--- src/rtl/apb_regs_pkg.sv ---
// Shared encodings, FSM states and type helpers for the
// parametrised APB control/status register bank.
package apb_regs_pkg;

    localparam logic [3:0] ZR     = 4'd0;
    localparam logic [3:0] RO     = 4'd1;
    localparam logic [3:0] RW_0   = 4'd2;
    localparam logic [3:0] RW_1   = 4'd3;
    localparam logic [3:0] RWE_0  = 4'd4;
    localparam logic [3:0] RWE_1  = 4'd5;
    localparam logic [3:0] RW1E_0 = 4'd6;
    localparam logic [3:0] RW1E_1 = 4'd7;
    localparam logic [3:0] W1C    = 4'd8;
    localparam logic [3:0] W1O    = 4'd9;
    localparam logic [3:0] RWC    = 4'd10;
    localparam logic [3:0] RC     = 4'd11;

    localparam int MAX_TYPES_W = 256 * 32 * 4;

    typedef enum logic [1:0] {
        IDLE,
        SETUP,
        ACCESS
    } apb_state_e;

    function automatic logic [3:0] bit_type(
        input logic [MAX_TYPES_W-1:0] types,
        input int r,
        input int b
    );
        return types[(r*32+b)*4 +: 4];
    endfunction

    function automatic logic rst_val(input logic [3:0] t);
        return (t == RW_1) || (t == RWE_1) || (t == RW1E_1);
    endfunction

endpackage

--- src/rtl/apb_csr_bank_if.sv ---
// APB3/APB4 slave-side bus bundle for the CSR bank.
interface apb_csr_bank_if #(
    parameter int APB_WIDTH = 12
);
    logic                 psel;
    logic                 penable;
    logic                 pwrite;
    logic [APB_WIDTH-1:0] paddr;
    logic [3:0]           pstrb;
    logic [31:0]          pwdata;
    logic [2:0]           pprot;
    logic [31:0]          prdata;
    logic                 pready;
    logic                 pslverr;

    modport master (
        output psel, penable, pwrite, paddr,
        output pstrb, pwdata, pprot,
        input  prdata, pready, pslverr
    );

    modport slave (
        input  psel, penable, pwrite, paddr,
        input  pstrb, pwdata, pprot,
        output prdata, pready, pslverr
    );
endinterface

--- src/rtl/apb_csr_bit.sv ---
// One register bit cell; behaviour fixed at elaboration by TYPE.
module apb_csr_bit
    import apb_regs_pkg::*;
#(
    parameter logic [3:0] TYPE = RW_0
) (
    input  logic clk,
    input  logic resetn,
    input  logic wr_en,
    input  logic wdata,
    input  logic rd_en,
    input  logic ext_in,
    output logic q_out,
    output logic rd_val,
    output logic flag
);

    logic bit_q, bit_d;

    // Flag types let the hardware set win over any clear.
    always_comb begin
        bit_d  = bit_q;
        q_out  = bit_q;
        rd_val = bit_q;
        flag   = 1'b0;
        case (TYPE)
            RW_0, RW_1: begin
                if (wr_en) bit_d = wdata;
            end
            RWE_0, RWE_1: begin
                if (wr_en) bit_d = wdata;
                rd_val = ext_in;
            end
            RW1E_0, RW1E_1: begin
                if (wr_en) bit_d = wdata;
                if (ext_in) bit_d = 1'b1;
            end
            W1C: begin
                if (wr_en && wdata) bit_d = 1'b0;
                if (ext_in) bit_d = 1'b1;
                flag = bit_q;
            end
            W1O: begin
                bit_d  = wr_en && wdata;
                rd_val = 1'b0;
            end
            RWC: begin
                if (wr_en) bit_d = wdata;
                if (ext_in) bit_d = 1'b0;
            end
            RC: begin
                if (rd_en) bit_d = 1'b0;
                if (ext_in) bit_d = 1'b1;
                q_out = 1'b0;
                flag  = bit_q;
            end
            RO: begin
                bit_d  = 1'b0;
                q_out  = 1'b0;
                rd_val = ext_in;
            end
            default: begin
                bit_d  = 1'b0;
                q_out  = 1'b0;
                rd_val = 1'b0;
            end
        endcase
    end

    always_ff @(posedge clk) begin
        if (!resetn) bit_q <= rst_val(TYPE);
        else         bit_q <= bit_d;
    end

endmodule

--- src/rtl/apb_csr_bank.sv ---
// Parametrised APB CSR bank: access FSM, decode, error
// response, read mux, strobes, irq and the bit-cell array.
module apb_csr_bank
    import apb_regs_pkg::*;
#(
    parameter int REGS_NUM    = 8,
    parameter int APB_WIDTH   = 12,
    parameter int WAIT_STATES = 0,
    parameter logic [REGS_NUM*128-1:0] REG_TYPES =
        {(REGS_NUM*32){RW_0}},
    parameter logic [REGS_NUM-1:0]    PRIV_MASK = '0,
    parameter logic [REGS_NUM*32-1:0] IRQ_MASK  = '0
) (
    input  logic                   clk,
    input  logic                   resetn,
    apb_csr_bank_if.slave          apb,
    output logic [REGS_NUM*32-1:0] reg_outputs,
    input  logic [REGS_NUM*32-1:0] reg_inputs,
    output logic [REGS_NUM-1:0]    reg_wr_stb,
    output logic [REGS_NUM-1:0]    reg_rd_stb,
    output logic                   irq
);

    localparam int IW = APB_WIDTH - 2;
    localparam int RW = (REGS_NUM > 1) ? $clog2(REGS_NUM) : 1;
    localparam logic [3:0] CW = 4'(WAIT_STATES);
    localparam logic [IW:0] NREG = (IW+1)'(REGS_NUM);

    apb_state_e state_q, state_d, cur;
    logic [3:0] cnt_q, cnt_d;
    logic [REGS_NUM-1:0] wr_stb_q, wr_stb_d;
    logic [REGS_NUM-1:0] rd_stb_q, rd_stb_d;
    logic irq_q, irq_d;

    logic [IW-1:0] idx;
    logic [RW-1:0] ridx;
    logic idx_ok, bad, stray, rdy;
    logic commit, wr_go, rd_go;
    logic [REGS_NUM*32-1:0] rd_flat;
    logic [REGS_NUM*32-1:0] flags;
    logic unused_bits;

    assign idx    = apb.paddr[APB_WIDTH-1:2];
    assign ridx   = idx[RW-1:0];
    assign idx_ok = {1'b0, idx} < NREG;
    assign unused_bits = ^{apb.pprot[2:1], apb.paddr[1:0]};

    // Bus phase of the current cycle; state_q remembers whether
    // the previous cycle opened or continued a transfer.
    always_comb begin
        cur = IDLE;
        if (apb.psel && !apb.penable)
            cur = SETUP;
        else if (apb.psel && state_q != IDLE)
            cur = ACCESS;
    end

    assign stray = apb.psel && apb.penable && state_q == IDLE;
    assign bad   = !idx_ok || (PRIV_MASK[ridx] && !apb.pprot[0]);
    assign rdy   = (cur == ACCESS) && (cnt_q == CW);

    assign apb.pready  = resetn && (rdy || stray);
    assign apb.pslverr = resetn && (stray || (rdy && bad));

    assign commit = resetn && rdy && !bad;
    assign wr_go  = commit && apb.pwrite;
    assign rd_go  = commit && !apb.pwrite;

    assign apb.prdata = rd_go ? rd_flat[{ridx, 5'b00000} +: 32] : '0;

    always_comb begin
        state_d  = cur;
        cnt_d    = '0;
        wr_stb_d = '0;
        rd_stb_d = '0;
        if (cur == ACCESS) begin
            if (rdy) state_d = IDLE;
            else     cnt_d   = cnt_q + 4'd1;
        end
        if (wr_go) wr_stb_d[ridx] = 1'b1;
        if (rd_go) rd_stb_d[ridx] = 1'b1;
        irq_d = |(flags & IRQ_MASK);
    end

    always_ff @(posedge clk) begin
        if (!resetn) begin
            state_q  <= IDLE;
            cnt_q    <= '0;
            wr_stb_q <= '0;
            rd_stb_q <= '0;
            irq_q    <= 1'b0;
        end else begin
            state_q  <= state_d;
            cnt_q    <= cnt_d;
            wr_stb_q <= wr_stb_d;
            rd_stb_q <= rd_stb_d;
            irq_q    <= irq_d;
        end
    end

    assign reg_wr_stb = wr_stb_q;
    assign reg_rd_stb = rd_stb_q;
    assign irq        = irq_q;

    for (genvar r = 0; r < REGS_NUM; r++) begin : g_reg
        logic sel;
        assign sel = (ridx == RW'(r));
        for (genvar b = 0; b < 32; b++) begin : g_bit
            localparam logic [3:0] T =
                bit_type(MAX_TYPES_W'(REG_TYPES), r, b);
            apb_csr_bit #(.TYPE(T)) u_bit (
                .clk    (clk),
                .resetn (resetn),
                .wr_en  (wr_go && sel && apb.pstrb[b/8]),
                .wdata  (apb.pwdata[b]),
                .rd_en  (rd_go && sel),
                .ext_in (reg_inputs[r*32+b]),
                .q_out  (reg_outputs[r*32+b]),
                .rd_val (rd_flat[r*32+b]),
                .flag   (flags[r*32+b])
            );
        end
    end

endmodule

--- src/flat_wrapper.sv ---
// flat-port wrapper written by rule: the top's interface ports become plain ports
module apb_csr_bank_flat import apb_regs_pkg::*;
#(
    parameter int REGS_NUM    = 8,
    parameter int APB_WIDTH   = 12,
    parameter int WAIT_STATES = 0,
    parameter logic [REGS_NUM*128-1:0] REG_TYPES =
        {(REGS_NUM*32){RW_0}},
    parameter logic [REGS_NUM-1:0]    PRIV_MASK = '0,
    parameter logic [REGS_NUM*32-1:0] IRQ_MASK  = '0
)
  (clk, resetn, reg_outputs, reg_inputs, reg_wr_stb, reg_rd_stb, irq, apb_psel, apb_penable, apb_pwrite, apb_paddr, apb_pstrb, apb_pwdata, apb_pprot, apb_prdata, apb_pready, apb_pslverr);
  apb_csr_bank_if #(.APB_WIDTH(APB_WIDTH)) apb_i ();
  input  logic clk;
  input  logic resetn;
  output logic [REGS_NUM*32-1:0] reg_outputs;
  input  logic [REGS_NUM*32-1:0] reg_inputs;
  output logic [REGS_NUM-1:0] reg_wr_stb;
  output logic [REGS_NUM-1:0] reg_rd_stb;
  output logic irq;
  input wire logic [$bits(apb_i.psel)-1:0] apb_psel;
  input wire logic [$bits(apb_i.penable)-1:0] apb_penable;
  input wire logic [$bits(apb_i.pwrite)-1:0] apb_pwrite;
  input wire logic [$bits(apb_i.paddr)-1:0] apb_paddr;
  input wire logic [$bits(apb_i.pstrb)-1:0] apb_pstrb;
  input wire logic [$bits(apb_i.pwdata)-1:0] apb_pwdata;
  input wire logic [$bits(apb_i.pprot)-1:0] apb_pprot;
  output wire logic [$bits(apb_i.prdata)-1:0] apb_prdata;
  output wire logic [$bits(apb_i.pready)-1:0] apb_pready;
  output wire logic [$bits(apb_i.pslverr)-1:0] apb_pslverr;
  assign apb_i.psel = apb_psel;
  assign apb_i.penable = apb_penable;
  assign apb_i.pwrite = apb_pwrite;
  assign apb_i.paddr = apb_paddr;
  assign apb_i.pstrb = apb_pstrb;
  assign apb_i.pwdata = apb_pwdata;
  assign apb_i.pprot = apb_pprot;
  assign apb_prdata = apb_i.prdata;
  assign apb_pready = apb_i.pready;
  assign apb_pslverr = apb_i.pslverr;
  apb_csr_bank #(.REGS_NUM(REGS_NUM), .APB_WIDTH(APB_WIDTH), .WAIT_STATES(WAIT_STATES), .REG_TYPES(REG_TYPES), .PRIV_MASK(PRIV_MASK), .IRQ_MASK(IRQ_MASK)) u_core (.clk(clk), .resetn(resetn), .apb(apb_i), .reg_outputs(reg_outputs), .reg_inputs(reg_inputs), .reg_wr_stb(reg_wr_stb), .reg_rd_stb(reg_rd_stb), .irq(irq));
endmodule
--- config.mk ---
export PLATFORM = asap7
export DESIGN_NAME = apb_csr_bank_flat
export DESIGN_NICKNAME = d
export VERILOG_FILES = /design/src/rtl/apb_regs_pkg.sv /design/src/rtl/apb_csr_bank_if.sv /design/src/rtl/apb_csr_bit.sv /design/src/rtl/apb_csr_bank.sv /design/src/flat_wrapper.sv
export SDC_FILE = /design/constraint.sdc
export NUM_CORES = 1
export LEC_CHECK = 0
export BUFFER_PORTS_ARGS = -buffer_cell BUFx2_ASAP7_75t_R
export CAP_MARGIN = 15
export CORE_AREA = 1.2 1.2 16.5 31.9
export CORNER = TC
export CTS_CLUSTER_SIZE = 25
export DETAILED_ROUTE_END_ITERATION = 8
export DIE_AREA = 0 0 17.7 33.1
export PLACE_DENSITY_LB_ADDON = 0.05
export SETUP_SLACK_MARGIN = 5.0
export SYNTH_ARGS = -nofsm -noshare
export SYNTH_HDL_FRONTEND = slang
export SYNTH_SLANG_ARGS = --single-unit
--- constraint.sdc ---
# times in ps, capacitances in fF
create_clock -name clk -period 320 [get_ports clk]
set_input_delay 32 -clock clk [delete_from_list [all_inputs] [get_ports clk]]
set_output_delay 32 -clock clk [all_outputs]
set_load 2 [all_outputs]
### Word-level counts from Yosys, hierarchy flattened

Memories as Yosys holds them, arrays and structs flattened.
Index checks and enable logic that the tools add are counted.

| storage, ports and cells | value |
|---|---|
| register bits | 278 |
| bits in latches | 0 |
| bits in read-only memories | 8 |
| RAM bits | 0 |
| memories | 1 |
| word-level logic and storage cells | 353 |

Memory list:

| memory | depth | width | read ports | clocked after memory_dff | write ports | RTL line | text |
|---|---|---|---|---|---|---|---|
| (name not given) | 8 | 1 | 1 | 0 | 0 | apb_csr_bank.sv:59 | `assign bad = !idx_ok \|\| (PRIV_MASK[ridx] && !apb.pprot[0]);` |

| cells by class | value |
|---|---|
| reduce and logical (&&, ||, !) cells | 69 |
| multiplexer cells | 8 |
| bitwise gates (word level) | 2 |
| shifts and indexed selects | 1 |
| multiply operators | 0 |
| add/subtract/negate cells | 1 |
| magnitude comparators | 3 |
| divide/modulo/power cells | 0 |
| eq/ne operators | 8 |

Operator list:

| kind | count |
|---|---|
| 256-bit by 9-bit indexed part select with 32-bit output | 1 |
| 1-bit logical AND | 54 |
| 32-bit two-way mux | 1 |
| 3-bit == test, second input constant | 4 |
| 10-bit by 4-bit < comparator with 1-bit output, second input constant | 1 |
| 2-bit two-way mux | 4 |
| 3-bit by 2-bit == test with 1-bit output, second input constant | 2 |
| 1-bit zero test | 5 |
| 4-bit by 1-bit adder with 4-bit output, second input constant | 1 |
| 4-bit zero test | 1 |
| 3-bit by 4-bit < comparator with 1-bit output, second input constant | 1 |
| 2-bit AND reduction | 2 |
| 1-bit demux with 3-bit select | 1 |
| 3-bit by 1-bit == test with 1-bit output, second input constant | 1 |
| 3-bit by 1-bit >= comparator with 1-bit output, second input constant | 1 |
| 3-bit zero test | 1 |
| 1-bit logical OR | 3 |
| 3-bit OR reduction | 1 |
| 2-bit == test, second input constant | 1 |
| 2-bit zero test | 1 |
| 1-bit two-way mux | 2 |
| 1-bit inverter | 2 |
| 2-bit nonzero test | 1 |

### Depth between registers and ports, before layout

Gate-level depths: netlist of run 1.

| logic depth | value |
|---|---|
| word-level depth | 11 |
| gate-level depth with buffers | 7 |

### Hierarchy

A second synthesis of run 1 with hierarchy kept.

| second synthesis, totals | value |
|---|---|
| cell total of the unflattened synthesis | 2594 |
| area, all modules | 280.330 sq um |

Modules (own cells, without submodules):

| module | area an instance (sq um) | instances | cells an instance |
|---|---|---|---|
| apb_csr_bit | 0.860 | 256 | 8 |
| apb_csr_bank | 60.113 | 1 | 546 |

### Worst setup path before layout of run 1

No wires, ideal clock.

| timing path | value |
|---|---|
| kind | register -> register |
| start point | register u_core.cnt_q[0] |
| end point | register u_core.g_reg[2].g_bit[12].u_bit.bit_q |
| setup slack | 41.9 ps |
| data arrival time | 269.7 ps |
| required time | 311.6 ps |
| period minus slack after synthesis | 278.1 ps |
| cell stages (with the launch flop) | 8 |
| library setup time | 8.4 ps |
| cell sequence | DFFHQNx1 -> AND4x1 -> BUFx3 -> AND5x2 -> BUFx12f -> BUFx12f -> AND4x1 -> AOI211x1 |

| between the ends | value |
|---|---|
| word-level cells in the longest chain between the ends | 7 |

Ends and longest elaborated chain:

| element | RTL line | text |
|---|---|---|
| start, declared | apb_csr_bank.sv:30 | `logic [3:0] cnt_q, cnt_d;` |
| start signal, assigned | apb_csr_bank.sv:94 | `cnt_q <= cnt_d;` |
| 4-bit zero test | apb_csr_bank.sv:60 | `assign rdy = (cur == ACCESS) && (cnt_q == CW);` |
| 1-bit logical AND | apb_csr_bank.sv:60 |  |
| 1-bit logical AND (2 in a row) | apb_csr_bank.sv:65 | `assign commit = resetn && rdy && !bad;` |
| 1-bit logical AND | apb_csr_bank.sv:66 | `assign wr_go = commit && apb.pwrite;` |
| 1-bit logical AND (2 in a row) | apb_csr_bank.sv:114 | `.wr_en (wr_go && sel && apb.pstrb[b/8]),` |
| end signal, assigned | apb_csr_bit.sv:71 | `if (!resetn) bit_q <= rst_val(TYPE);` |
| end signal, assigned | apb_csr_bit.sv:72 | `else bit_q <= bit_d;` |
| end, declared | apb_csr_bit.sv:18 | `logic bit_q, bit_d;` |

No other way between the ends.
A chain may end at the register's enable or synchronous reset.

### Worst setup path after layout of run 1

| timing path | value |
|---|---|
| start point | register u_core.cnt_q[1] |
| end point | output apb_prdata[22] |

| between the ends | value |
|---|---|
| word-level cells in the longest chain between the ends | 6 |

Ends and longest elaborated chain:

| element | RTL line | text |
|---|---|---|
| 4-bit zero test | apb_csr_bank.sv:60 |  |
| 1-bit logical AND | apb_csr_bank.sv:60 |  |
| 1-bit logical AND (2 in a row) | apb_csr_bank.sv:65 |  |
| 1-bit logical AND | apb_csr_bank.sv:67 | `assign rd_go = commit && !apb.pwrite;` |
| 32-bit two-way mux | apb_csr_bank.sv:69 | `assign apb.prdata = rd_go ? rd_flat[{ridx, 5'b00000} +: 32] : '0;` |
| end, declared | flat_wrapper.sv:28 | `output wire logic [$bits(apb_i.prdata)-1:0] apb_prdata;` |

No other way between the ends.

==> results.ini, run 1 <==
[run_status]
outcome=finished with violations
violations=setup timing

[route]
ant_nets=0
drt_pass1_iterations=4
drt-initial-drc-count=439
vias=18107
viasPerCell=8.09
wirelength_mm=6.33
drc=0
routedWlPerCell_um=2.83

[floorplan]
num_rows=113
die-area_um2=586
dieWidth_um=17.7
start_util_pct=52.5
core_um2=465
pin_count=619
fp.dieH_um=33.1

[final_layout]
final_cells=2237
fill_cells=2452
mostFrequentLayoutCell=BUFx2
final_cell_mix=BUFx2 (387), INVx1 (317), DFFHQNx1 (278)
drive_above_1_share_pct=34.8
antenna_cells=0
syn_to_final_growth_pct=10.2
num-nets-final=2317

[timing]
clock.fmax_mhz=2860
finalCriticalPeriod_ps=350
final-hold-violation-count=0
finalSetupViolCount=33
relSlewSlack_pct=44.0
finalClockSkew_ps=7.83
min_period_over_period_pct=109
maxSlewViolCount=0
tightest_slew_ps=179
fin_ws_ps=-30.1
rsz0062_at_grt=true

[critical_path]
cp-end-kind=output pin
cp.arrival_ps=318
worst_ep_required_time_ps=288
cp-start-kind=flop
cp_max_fo=20
critical_path_class=flop to output pin

[hold_path]
hold_class=input port to flop

[logic_synthesis]
yosysTopAreaCell=DFFHQNx1
synth_fp_nets=2232
postSynthCellCount=1920
synth_cell_types=33
yosys_warnings=1
netlist.area_leader.share_pct=33.2
yosysSeqAreaShare_pct=33.2
avgSynthCellArea_um2=0.127
ys_ff_latch=278
syn-cell-area_um2=244
synth_area_leaders=DFFHQNx1 (33%), AOI211x1 (14%), BUFx2 (12%), AND4x1 (8.2%), INVx1 (5.7%)

[run]
drv_cap=0

[clock_tree]
cts_tree=built
clock-sinks=278
root_buffer=BUFx8
cts.path.max_buffers=3
cts_made_buffers=15
cts_max_level=1
clock_latency_ps=85
clk_pin_slew_worst_paths_ps=21

[pwr]
irDropWorstVdd_mv=4.86
powerDensity_mw_per_mm2=7170
p_leak_nw=257

[grt]
grt_use_total_pct=12.3
grt_max_degree=55
grt_pass1_wl_mm=9.42
grt_pass1_vias=15902
grt-ovfl-total=0

[placement]
dpl.hpwl_mm=4.68
gp_congestion=0.596
portBuffers=356
post-place-ws_ps=1.72
placed_cells=2137

cells in the mapped netlist (all sizes together):
cell type and number:
INV 319, OA211 32, OR3 2, AND4 195, NOR2 37, NOR3 5
NAND3 32, AND5 43, AO221 32, OR4 1, AO222 32, AND2 42
AND3 14, OR2 1, OR5 33, TIELO 1, OA21 3, AOI211 192
OA221 31, NAND2 66, XOR2 2, AO21 65, DFFHQN 278, OAI21 33
BUF 429
path summary, 6_finish.rpt:
| kind | start | to | slack [ps] | cells past startpoint |
|---|---|---|---|---|
| worst max register to register | u_core.cnt_q[1] | u_core.g_reg[5].g_bit[23].u_bit.q_out | 6 | 7 |
| worst max-delay path | u_core.cnt_q[1] | apb_prdata[22] | -30 | 5 |
| worst min register to register | u_core.g_reg[5].g_bit[18].u_bit.q_out | u_core.g_reg[5].g_bit[18].u_bit.q_out | 58 | 1 |
| worst min-delay path | apb_pwdata[23] | u_core.g_reg[3].g_bit[23].u_bit.q_out | 3 | 4 |
through the flow:
| step | util [%] | TNS [ps] | power (mW) | hold slack [ps] | cell area, um2 |
|---|---|---|---|---|---|
| global placement | 54.3 | 0 | 1.21 | 58.2 | 252 |
| CTS | 57.0 | -779 | 1.93 | 0.0254 | 265 |
| global route | 57.9 | -1152 | 1.96 | 0.0487 | 269 |
| floorplan | - | 0 | 1.18 | 34.6 | 244 |
| detailed placement | 54.3 | 0 | 1.21 | 58.0 | 252 |
| finish | 57.9 | -792 | 1.93 | 2.84 | 269 |
cells by family (layout without fill, tap and decap cells):
group | count (synthesis) | in the layout | synth area share (%)
xor gates and xnor gates | 2 | 2 | 0.131
other | 1 | 1 | 0.0179
AOI/OAI and AO/OA | 420 | 420 | 26.5
DFF | 278 | 278 | 33.2
buffers and inverters | 748 | 839 | 19.1
and+or+nand+nor | 471 | 471 | 21.1
cell type report:
type / count / area (um2) / share of cell area, %
tie: 1 / 0.0437 / 0.0163
sequential: 278 / 81.1 / 30.1
inverter: 319 / 14.0 / 5.21
tap: 226 / 6.59 / 2.45
multi-input combinational: 893 / 118 / 44.0
timing repair buffer: 497 / 43.0 / 16.0
clock buffer: 23 / 5.99 / 2.23
state kept, by name, summed over array words and instances, names as in the netlist:
signal                      flops
u_core.g.g_bit.u_bit.q_out    256
u_core.cnt_q                    4
u_core.state_q                  2
u_core.reg_wr_stb               8
u_core.reg_rd_stb               8
power breakdown:
part	total, mW	internal (mW)	switching (mW)
combinational	0.160	0.0470	0.113
clock	0.743	0.392	0.351
sequential	1.03	1.03	0.0000699
repair_timing:
item / 4_1_cts / 5_1_grt
setup buffers: 4 / 4
pin swaps: 2 / 2
hold buffers: 58 / 8
endpoints found under the hold margin: 35 / 8
endpoints found under the setup margin: 33 / 67
gates cloned: 1 / 2
gates resized for setup: 55 / 31
critical path, stage by stage, from the launching register on:
cell,delay (ps)
DFFHQNx1,58
AND4x2,40
AND4x2,43
BUFx24,31
OA211x2,32
BUFx6f,18
per-layer routing:
layer	routed length [um]	global-route usage, %
M5	88	1.52
M4	749	4.35
M7	0	0
M3	2680	21.3
M6	0	0
M2	2820	33.3
Note: power is estimated with default switching activity, not from simulation.
==> run 2: changes to the inputs <==
- ABC_AREA: unset -> 1
- CORE_AREA: 1.2 1.2 16.5 31.9 -> 1.2 1.2 22 42.8
- DIE_AREA: 0 0 17.7 33.1 -> 0 0 23.2 44
==> run 2 against run 1 <==
  * The flow still finishes with violations (setup timing)
  * Die area increased by 74%
  * Clock skew is 0.39 ps higher
  * Clock-buffer cell count is 4 higher
  * Sequential share of layout area is 2.3 points lower
  * Critical path type unchanged
==> results.ini, run 2 <==
[placement]
dpl.hpwl_mm=5.88
gp_congestion=0.554
portBuffers=356

[timing]
tightest_slew_ps=228
fin_ws_ps=-68.6
final-hold-violation-count=0
relSlewSlack_pct=28.6
maxSlewViolCount=0
clock.fmax_mhz=2570
finalCriticalPeriod_ps=389
rsz0062_at_grt=true
finalSetupViolCount=113
min_period_over_period_pct=121
finalClockSkew_ps=8.22

[route]
viasPerCell=6.55
drt-initial-drc-count=144
drt_pass1_iterations=4
ant_nets=0
wirelength_mm=7.92
routedWlPerCell_um=3.12
drc=0
vias=16614

[clock_tree]
clk_pin_slew_worst_paths_ps=20
cts_tree=built
clock-sinks=278
cts_made_buffers=16
cts_max_level=1
root_buffer=BUFx8
cts.path.max_buffers=3
clock_latency_ps=89

[floorplan]
start_util_pct=29.7
core_um2=857
pin_count=619
num_rows=153
fp.dieH_um=44
die-area_mm2=0.00102
dieWidth_um=23.2

[logic_synthesis]
ys_ff_latch=278
ys.flop_type=DFFHQNx1
syn-cell-area_um2=255
netlist.area_leader.share_pct=31.8
async_flop_share_pct=0
synth_cell_types=26
yosysTopAreaCell=DFFHQNx1
synth_area_leaders=DFFHQNx1 (32%), OAI21x1 (12%), BUFx2 (9.6%), NOR2x2 (8.7%), AND2x2 (7.4%)
yosysSeqAreaShare_pct=31.8
postSynthCellCount=2048
synthTopCellsByCount=BUFx2 (335), INVx1 (287), DFFHQNx1 (278), OAI21x1 (256), AND2x2 (216)
synth.most_common_cell=BUFx2
avgSynthCellArea_um2=0.124
synth_fp_nets=2360
yosys_warnings=1

[run_status]
outcome=finished with violations
violations=setup timing

[grt]
grt_pass1_wl_mm=10.6
grt_max_degree=57
grt_use_total_pct=8.75
grt_pass1_vias=15085
grt-ovfl-total=0

[critical_path]
cp.arrival_ps=357
worst_ep_required_time_ps=288
timing.rr.end=u_core.g_reg[4].g_bit[24].u_bit.q_out
critPathMaxStageDelay_ps=57
cp-start-kind=flop
cp_max_fo=20
reg2reg_from=u_core.cnt_q[0]
rr_worst_depth=13
reg2reg_slack_ps=-17
slowest_stage=DFFHQNx1
cp-end-kind=output pin
path_cells=NAND2x1, NOR3x1, INVx1, OR4x1, NOR2x2, BUFx12f, OA21x2, BUFx6f
critical_path_class=flop to output pin

[hold_path]
hp-start=apb_pwdata[27]
whs_endpoint=u_core.g_reg[2].g_bit[27].u_bit.q_out
hold_class=input port to flop
whs_path_depth=4

[pwr]
power.total_mw=2.01
irDropWorstVdd_mv=4.02
p_leak_nw=330
powerDensity_mw_per_mm2=6920

[final_layout]
mostFrequentLayoutCell=BUFx2
drive_above_1_share_pct=51.3
final_cell_mix=BUFx2 (396), INVx1 (286), DFFHQNx1 (278)
largest_register_ffs=256
antenna_cells=0
fin_util_pct=34.0
syn_to_final_growth_pct=14.3
num-nets-final=2533

[run]
drv_cap=0

## run 2: changes by cell type in the layout (fill, tap and decap cells not counted), moves of 94 or more
cell      before  now
AOI211x1     192    0
NOR2x2         0  153
AND4x1       193    0
OA21x2         3   97
AO22x1         0  128
OAI21x1       33  256
AND2x2        42  208
## run 2: layer usage
metal / track usage [%] / up-vias / routed length, um
M2: 18.7 / 9354 / 3060
M3: 18.8 / 725 / 4040
M5: 1.39 / 0 / 151
M4: 3.35 / 97 / 666
M1: - / 6438 / -
M7: 0 / - / 0
M6: 0 / 0 / 0
## run 2: timing repair
item                                   4_1_cts  5_1_grt
cloned                                       3       25
endpoints found under the hold margin      261        1
hold buffers                                62        1
setup endpoints to repair                  109      270
pin swaps                                   24      112
setup buffers                               11       18
gates resized for setup                     68      124
## run 2: layout make-up
class	instances	area, um2
Fill cell	4117	565
Sequential cell	278	81.1
Inverter	287	12.6
Tap cell	306	8.92
Multi-Input combinational cell	1083	130
Tie cell	1	0.0437
Clock buffer	27	6.42
Timing Repair Buffer	554	52.5
## run 2: per-stage QoR
step,area (um2),TNS (ps),setup slack (ps),hold slack (ps),std cells
3_3_place_gp,267,-239,-11.7,61.4,2391
2_1_floorplan,255,0,35.2,35.2,2048
3_5_place_dp,267,-242,-10.9,61.2,2391
5_1_grt,291,-5843,-89.8,0.243,2536
4_1_cts,282,-2391,-78.7,0.177,2494
6_report,291,-2421,-68.6,6.30,2536
## run 2: worst max path at each step
stage / end / cells after the start / startpoint / slack (ps)
6_report: apb_prdata[23] / 8 / u_core.cnt_q[1] / -69
5_1_grt: apb_prdata[17] / 8 / u_core.cnt_q[1] / -90
4_1_cts: apb_prdata[7] / 8 / u_core.cnt_q[1] / -79
3_5_place_dp: u_core.g_reg[6].g_bit[19].u_bit.q_out / 9 / u_core.cnt_q[0] / -11
3_3_place_gp: u_core.g_reg[5].g_bit[21].u_bit.q_out / 9 / u_core.cnt_q[0] / -12
2_1_floorplan: u_core.g_reg[5].g_bit[14].u_bit.q_out / 9 / u_core.cnt_q[0] / 35
## run 2: power by group
part           switching [mW]  internal, mW  total (mW)
clock                   0.379         0.412       0.790
combinational           0.139        0.0562       0.195
sequential          0.0000340          1.03        1.03
total                   0.517          1.50        2.01
## run 2: cell families after synthesis
logic type                synth area share (%)
other                                   0.0172
DFF                                       31.8
AOI/OAI and AO/OA                         22.3
xor gates and xnor gates                0.0629
and+or+nand+nor                           28.0
buffers and inverters                     17.9
## run 2: worst max-delay path, delay by kind of cell (launching register included)
family | cells | cell delay [ps]
DFF | 1 | 57
AOI/OAI and AO/OA | 1 | 29
and+or+nand+nor | 4 | 107
buffers and inverters | 3 | 60
